## src/rtl/input_channel_buffer.sv

```systemverilog
// Tagged input-channel FIFO: circular buffer with first-word fall-through head,
// back-pressure, synchronous flush and sticky overflow/underflow error flags.
module input_channel_buffer #(
  parameter int TIA_WORD_WIDTH = 32,
  parameter int TIA_TAG_WIDTH  = 2,
  parameter int BUFFER_DEPTH   = 4
) (
  input  logic                              clock,
  input  logic                              reset_n,
  input  logic                              flush,
  input  logic                              push,
  input  logic [TIA_TAG_WIDTH-1:0]          push_tag,
  input  logic [TIA_WORD_WIDTH-1:0]         push_data,
  output logic                              full,
  input  logic                              dequeue,
  output logic                              empty,
  output logic [TIA_TAG_WIDTH-1:0]          head_tag,
  output logic [TIA_WORD_WIDTH-1:0]         head_data,
  output logic [$clog2(BUFFER_DEPTH):0]     occupancy,
  output logic                              overflow,
  output logic                              underflow
);

  localparam int PTR_W = $clog2(BUFFER_DEPTH);
  localparam int OCC_W = PTR_W + 1;
  localparam logic [OCC_W-1:0] DEPTH_OCC = OCC_W'(BUFFER_DEPTH);

  logic [TIA_TAG_WIDTH-1:0]  tag_mem_q  [BUFFER_DEPTH];
  logic [TIA_WORD_WIDTH-1:0] data_mem_q [BUFFER_DEPTH];

  logic [PTR_W-1:0] wr_ptr_q, wr_ptr_d;
  logic [PTR_W-1:0] rd_ptr_q, rd_ptr_d;
  logic [OCC_W-1:0] occ_q, occ_d;
  logic             overflow_q, overflow_d;
  logic             underflow_q, underflow_d;

  logic empty_c, full_c, deq_ok, push_ok, wr_en;

  always_comb begin
    empty_c     = (occ_q == '0);
    full_c      = (occ_q == DEPTH_OCC);
    deq_ok      = dequeue && !empty_c;
    // A dequeue against an empty buffer freezes the whole cycle, including any push.
    push_ok     = push && !(dequeue && empty_c) && (!full_c || deq_ok);
    wr_ptr_d    = wr_ptr_q;
    rd_ptr_d    = rd_ptr_q;
    occ_d       = occ_q;
    overflow_d  = overflow_q;
    underflow_d = underflow_q;
    wr_en       = 1'b0;
    if (flush) begin
      wr_ptr_d = '0;
      rd_ptr_d = '0;
      occ_d    = '0;
    end else begin
      wr_en = push_ok;
      if (push_ok) wr_ptr_d = wr_ptr_q + PTR_W'(1);
      if (deq_ok)  rd_ptr_d = rd_ptr_q + PTR_W'(1);
      case ({push_ok, deq_ok})
        2'b10:   occ_d = occ_q + OCC_W'(1);
        2'b01:   occ_d = occ_q - OCC_W'(1);
        default: occ_d = occ_q;
      endcase
      if (push && full_c && !dequeue) overflow_d  = 1'b1;
      if (dequeue && empty_c)         underflow_d = 1'b1;
    end
  end

  always_ff @(posedge clock or negedge reset_n) begin
    if (!reset_n) begin
      wr_ptr_q    <= '0;
      rd_ptr_q    <= '0;
      occ_q       <= '0;
      overflow_q  <= 1'b0;
      underflow_q <= 1'b0;
    end else begin
      wr_ptr_q    <= wr_ptr_d;
      rd_ptr_q    <= rd_ptr_d;
      occ_q       <= occ_d;
      overflow_q  <= overflow_d;
      underflow_q <= underflow_d;
    end
  end

  // Storage is not reset; validity is tracked entirely by the pointers and occupancy.
  always_ff @(posedge clock) begin
    if (wr_en) begin
      tag_mem_q[wr_ptr_q]  <= push_tag;
      data_mem_q[wr_ptr_q] <= push_data;
    end
  end

  assign empty     = empty_c;
  assign full      = full_c;
  assign occupancy = occ_q;
  assign overflow  = overflow_q;
  assign underflow = underflow_q;
  assign head_tag  = tag_mem_q[rd_ptr_q];
  assign head_data = data_mem_q[rd_ptr_q];

endmodule
```

## config.mk

```make
export PLATFORM = ihp-sg13g2
export DESIGN_NAME = input_channel_buffer
export DESIGN_NICKNAME = d
export VERILOG_FILES = /design/src/rtl/input_channel_buffer.sv
export SDC_FILE = /design/constraint.sdc
export NUM_CORES = 1
export LEC_CHECK = 0
export BUFFER_PORTS_ARGS = -buffer_cell sg13g2_buf_2
export CAP_MARGIN = 5
export CORE_MARGIN = 20
export CORE_UTILIZATION = 50
export DETAILED_ROUTE_END_ITERATION = 16
export HOLD_SLACK_MARGIN = 0.05
export PLACE_DENSITY_LB_ADDON = 0.3
export SLEW_MARGIN = 5
export SYNTH_ARGS = -nofsm -noshare
export SYNTH_HDL_FRONTEND = slang
export SYNTH_SLANG_ARGS = --single-unit
```

## constraint.sdc

```tcl
create_clock -name clock -period 1.7 [get_ports clock]
set_input_delay 0.34 -clock clock [delete_from_list [all_inputs] [get_ports clock]]
set_output_delay 0.34 -clock clock [all_outputs]
set_load 0.05 [all_outputs]
```

==> results of run 1 <==
[synthesized netlist by cell type, types with 2 or more instances]
library cell,number,area [µm²]
buf_16,9,408
a21oi_1,5,45.4
mux2_2,11,220
dfrbpq_1,145,7100
xor2_1,2,29.0
a221oi_1,2,29.0
nor2b_1,7,63.5
mux2_1,126,2290
or4_1,3,43.5
buf_8,10,236
buf_1,5,36.3
buf_2,5,45.4
mux4_1,34,1300
a21o_1,3,38.1
xnor2_1,2,29.0
inv_1,2,10.9
and4_2,2,32.7
nor2_1,6,43.5
[worst max path at each step]
stage                                             to  slack [ps]  cells past startpoint
after floorplan              rd_ptr_q[1]$_DFFE_PN0P_         240                      5
after global placement    data_mem_q[0][1]$_DFFE_PP_         170                      6
after detailed placement  data_mem_q[0][1]$_DFFE_PP_         130                      6
after CTS                              head_data[16]         -10                      3
after global routing                   head_data[16]          50                      3
final                                  head_data[16]         120                      3
[critical path, cell delays in order, from the launching register on]
cell	delay [ps]
dfrbpq_2	250
buf_4	200
mux4_1	260
buf_2	150
[metrics by stage]
step | setup WS (ps) | power (W) | cells
2_1_floorplan | 243 | 0.00726 | 528
3_3_place_gp | 173 | 0.00766 | 618
3_5_place_dp | 134 | 0.00771 | 618
4_1_cts | -9.63 | 0.0118 | 682
5_1_grt | 50.7 | 0.0121 | 682
6_report | 123 | 0.0117 | 682
[kinds of logic after synthesis]
| family | after synthesis |
|---|---|
| compound gates | 11 |
| xor+xnor | 4 |
| buf+inv | 33 |
| flops | 145 |
| mux | 171 |
| other cells | 1 |
| simple gates | 28 |
[area by class of cell]
cell class / instances / area share (%)
inverter: 3 / 0.120
clock buffer: 49 / 9.96
multi-input combinational: 214 / 28.3
sequential: 145 / 47.1
timing repair buffer: 120 / 7.45
tie: 136 / 6.54
clock inverter: 15 / 0.541
[per-layer routing]
metal	part of all wire, %	vias to the layer above	wire length (µm)
Metal1	-	2045	-
Metal2	55	1740	11000
Metal3	44	32	8720
Metal4	0.98	0	195
Metal5	0	-	0
[power groups by stage]
| stage | Combinational [W] | Clock [W] | Sequential [W] |
|---|---|---|---|
| global route | 0.00176 | 0.00425 | 0.00608 |
| global placement | 0.00163 | 0 | 0.00603 |
| finish | 0.00165 | 0.00402 | 0.00601 |
| detailed placement | 0.00166 | 0 | 0.00606 |
| CTS | 0.00167 | 0.00406 | 0.00602 |
| floorplan | 0.00132 | 0 | 0.00594 |
[registers in the layout, summed over array words and instances (netlist names)]
name	count
data_mem_q	128
tag_mem_q	8
occupancy	3
rd_ptr_q	2
wr_ptr_q	2
overflow	1
underflow	1
==> flow_summary.toml, run 1 <==
[outcome]
status = "complete, but fails checks"
violations = "fanout limit"

[die]
row_count = 40
die-area_mm2 = 0.0384
tap_cells = 0
design.core.area_mm2 = 0.0235
initial_core_util_pct = 51.7
ioPinCount = 80
die_h_um = 196
die_w_um = 196

[grt]
gr-total-overflow = 0
metal3_usage_pct = 11.5
metal4_usage_pct = 0
grt_pass1_wl_mm = 31.2
grt_max_degree = 17
grt_pass1_vias = 4457
busiest_layer = "Metal2"
antenna_found_initial = 0
grt_usage_pct = 7.18
grtUsagemetal2_pct = 18.0

[worst_setup_path]
regToRegStartpoint = "occupancy[0]$_DFFE_PN0P_"
reg2reg_depth = 5
r2r-end = "data_mem_q[0][1]$_DFFE_PP_"
setup.worst_path.start_class = "flop"
crit_type = "flop to output port"
required_ps = 1360
critPathArrivalTime_ps = 1240
crit_path_max_fanout = 8
endpoint_kind = "output port"
worst-r2r-setup-slack_ps = 300
startpoint = "rd_ptr_q[0]$_DFFE_PN0P_"

[pwr]
clock_power_share_pct = 34.4
p_seq_share_pct = 51.5
power.internal_w = 0.00937
ir_drop_mv = 10.3
power_density_mw_per_mm2 = 774
power.leakage_nw = 643
power_frac_comb_pct = 14.1
power.switching_w = 0.00231
swShare_pct = 19.8

[synthesis]
yosys_most_used_dff = "dfrbpq_1"
synth-xor-area-share_pct = 0.478
synth_compound_area_share_pct = 1.00
synth.mux.area_fraction_pct = 31.3
yosys.area_share.simple_pct = 2.45
synth_area_per_cell_um2 = 30.9
synth_comb_area_leader = "multiplexers"
netlist_instances = 393
yosysWarnings = 1
synth_area_mm2 = 0.0121
seq_area_frac_synth_pct = 58.5
synth_cell_type_count = 32
synth_seq_cells = 145

[clock_tree]
ctsLongestPathBuffers = 3
cts.clk_slew.worst_paths_ps = 30
numCtsBuffers = 49
cts_tree = "built"
cts_resized = 9
post-cts-setup-buffers = 0
clock-root-buffer = "buf_8"
hold_buffers = 0
htree_levels = 5
clk_latency_ps = 370
clock_sinks = 145

[place]
portBuffers = 79
dp_hpwl_mm = 14.8
globalplace.congestion = 0.503
dpl-instance-area_mm2 = 0.0135

[route]
ant_nets = 0
drt-pass1-iter-count = 4
drt_iter0_drc = 143
wl_per_cell_um = 29.1
drc = 0
vias = 3817
vias_per_cell = 5.60
drt_wl_total_mm = 19.9

[sta]
slew_violations = 0
drv_fanout = 1
rsz0062_at_grt = "no"
worst_slew_pin_slew_ps = 240
period_needed_ps = 1580
fmax_mhz = 634
relSlewSlack_pct = 90.4
hold_ws_ps = 134
finalSetupViolations = 0
tns_ps = 0
finalCritPeriodShare_pct = 92.8
fin_skew_ps = 4.64
finalHoldViolations = 0

[cells_and_area]
area_growth_syn_to_layout_pct = 24.3
drive_above_1_share_pct = 25.8
multi_input_area_mm2 = 0.00428
layout_commonest_cell = "dfrbpq_1"
regArea_mm2 = 0.00711
diodes = 0
finalInstanceArea_mm2 = 0.0151
final_core_util_pct = 64.2
layout_common_cells = "dfrbpq_1 (143), tiehi (136), mux2_1 (126)"
nets = 708
fillers = 1081

[flow_run]
max_cap_violations = 0

[worst_hold_path]
hold_path.class = "primary input to asynchronous set/reset pin"
(Power assumes the default switching activity.)
==> run 2: changes to the inputs <==
- CELL_PAD_IN_SITES_DETAIL_PLACEMENT: unset -> 1
- CELL_PAD_IN_SITES_GLOBAL_PLACEMENT: unset -> 2
- CORE_UTILIZATION: 50 -> 45
==> run 2 against run 1 <==
  * Critical path depth grew 1
  * Critical path type unchanged
  * Sequential power is essentially flat
  * Largest cell class unchanged
  * Sequential share of layout area shrank 0.30 points
  * The flow still finishes with violations (fanout limit)
==> flow_summary.toml, run 2 (same netlist as run 1, synthesis figures left out) <==
[worst_setup_path]
regToRegStartpoint = "occupancy[0]$_DFFE_PN0P_"
crit_end = "head_data[16]"
crit_path_max_fanout = 8
reg2reg_depth = 5
crit_type = "flop to output port"
startpoint = "rd_ptr_q[0]$_DFFE_PN0P_"
setup.worst_path.start_class = "flop"
endpoint_kind = "output port"
r2r-end = "data_mem_q[1][21]$_DFFE_PP_"
critPathArrivalTime_ps = 1340
worst-r2r-setup-slack_ps = 210
required_ps = 1360

[clock_tree]
post-cts-setup-buffers = 0
hold_buffers = 0
clock_sinks = 145
numCtsBuffers = 49
cts_tree = "built"
clk_latency_ps = 370
ctsLongestPathBuffers = 3
htree_levels = 5
cts.clk_slew.worst_paths_ps = 30
clock-root-buffer = "buf_8"

[outcome]
violations = "fanout limit"
status = "complete, but fails checks"

[place]
portBuffers = 79
globalplace.congestion = 0.534
place_inst = 618
dp_hpwl_mm = 15.3

[pwr]
power_density_mw_per_mm2 = 770
ir_drop_mv = 5.30
finalPower_w = 0.0117
power.leakage_nw = 735

[flow_run]
max_cap_violations = 0

[die]
design.core.area_mm2 = 0.0260
ioPinCount = 80
die_w_um = 204
row_count = 42
initial_core_util_pct = 46.7
die_h_um = 204
tap_cells = 0
die-area_mm2 = 0.0417

[cells_and_area]
drive_above_1_share_pct = 25.5
largest_register_ffs = 128
fin_cells = 682
nets = 708
top_register = "data_mem_q"
final_core_util_pct = 58.5
layout_commonest_cell = "dfrbpq_1"
area_growth_syn_to_layout_pct = 25.1
diodes = 0
layout_common_cells = "dfrbpq_1 (144), tiehi (136), mux2_1 (126)"

[route]
ant_nets = 0
highest_layer = "Metal4"
metal2_length_mm = 12.0
drt-pass1-iter-count = 4
drt_iter0_drc = 157
metal3_length_mm = 8.91
drc = 0
wl_per_cell_um = 30.6
vias = 3768
vias_per_cell = 5.52
drt_wl_total_mm = 20.9
wl_metal4_um = 12

[sta]
finalSetupViolations = 0
rsz0062_at_grt = "yes"
slew_violations = 0
worst_slew_pin_slew_ps = 294
fmax_mhz = 595
hold_ws_ps = 130
period_needed_ps = 1680
fin_skew_ps = 5.93
relSlewSlack_pct = 88.3
drv_fanout = 1
finalHoldViolations = 0
finalCritPeriodShare_pct = 98.9
tns_ps = 0

[grt]
grt_max_degree = 17
antenna_found_initial = 0
grt_pass1_wl_mm = 32.5
grt_pass1_vias = 4410
grt_usage_pct = 6.87
gr-total-overflow = 0

[worst_hold_path]
hold_path.class = "primary input to flop"
## run 2: changes by cell type in the layout (fill, tap and decap cells not counted)
cell / change
dfrbpq_1: +1
buf_2: -9
buf_8: +6
buf_4: +2
dfrbpq_2: -1
buf_1: +1
## run 2: critical path, cell delays in order, from the launching register on
cell and delay (ps):
dfrbpq_1 200, buf_4 180, buf_4 160, mux4_1 270
buf_2 160
## run 2: metrics by stage
step                setup slack (ps)  instance area [µm²]
floorplan                        243                13100
global placement                 166                13600
detailed placement               124                13600
CTS                            -13.8                15200
global route                   -64.0                15200
finish                          18.8                15200
## run 2: final cells by class
cell class	count	area, µm²
tie	136	987
clock inverter	15	81.6
multi-input combinational	214	4280
timing repair buffer	120	1220
inverter	3	18.1
fill	1488	10800
clock buffer	49	1500
sequential	145	7110
## run 2: power breakdown
part | switching [W] | internal, W | total [W]
combinational | 0.000823 | 0.000833 | 0.00166
clock | 0.00122 | 0.00281 | 0.00403
sequential | 0.000286 | 0.00572 | 0.00601
total | 0.00233 | 0.00937 | 0.0117
## run 2: what timing repair did
item | CTS | global route
endpoints found under the setup margin | 20 | 12
gates resized for setup | 4 | 1
pin swaps | 0 | 0
## run 2: routing by layer
| metal | global-route usage (%) | vias up |
|---|---|---|
| Metal4 | 0 | 0 |
| Metal5 | 0 | - |
| Metal1 | - | 2042 |
| Metal2 | 17.7 | 1722 |
| Metal3 | 10.6 | 4 |
## run 2: worst min-delay path by stage
stage / slack (ps) / start / end / cells after the start
final: 130 / flush / wr_ptr_q[1]$_DFFE_PN0P_ / 2
after global routing: 120 / flush / wr_ptr_q[1]$_DFFE_PN0P_ / 2
after CTS: 120 / flush / wr_ptr_q[1]$_DFFE_PN0P_ / 2
after detailed placement: 280 / overflow$_DFFE_PN0P_ / overflow$_DFFE_PN0P_ / 1
after global placement: 270 / overflow$_DFFE_PN0P_ / overflow$_DFFE_PN0P_ / 1
after floorplan: 300 / data_mem_q[2][10]$_DFFE_PP_ / data_mem_q[2][10]$_DFFE_PP_ / 1
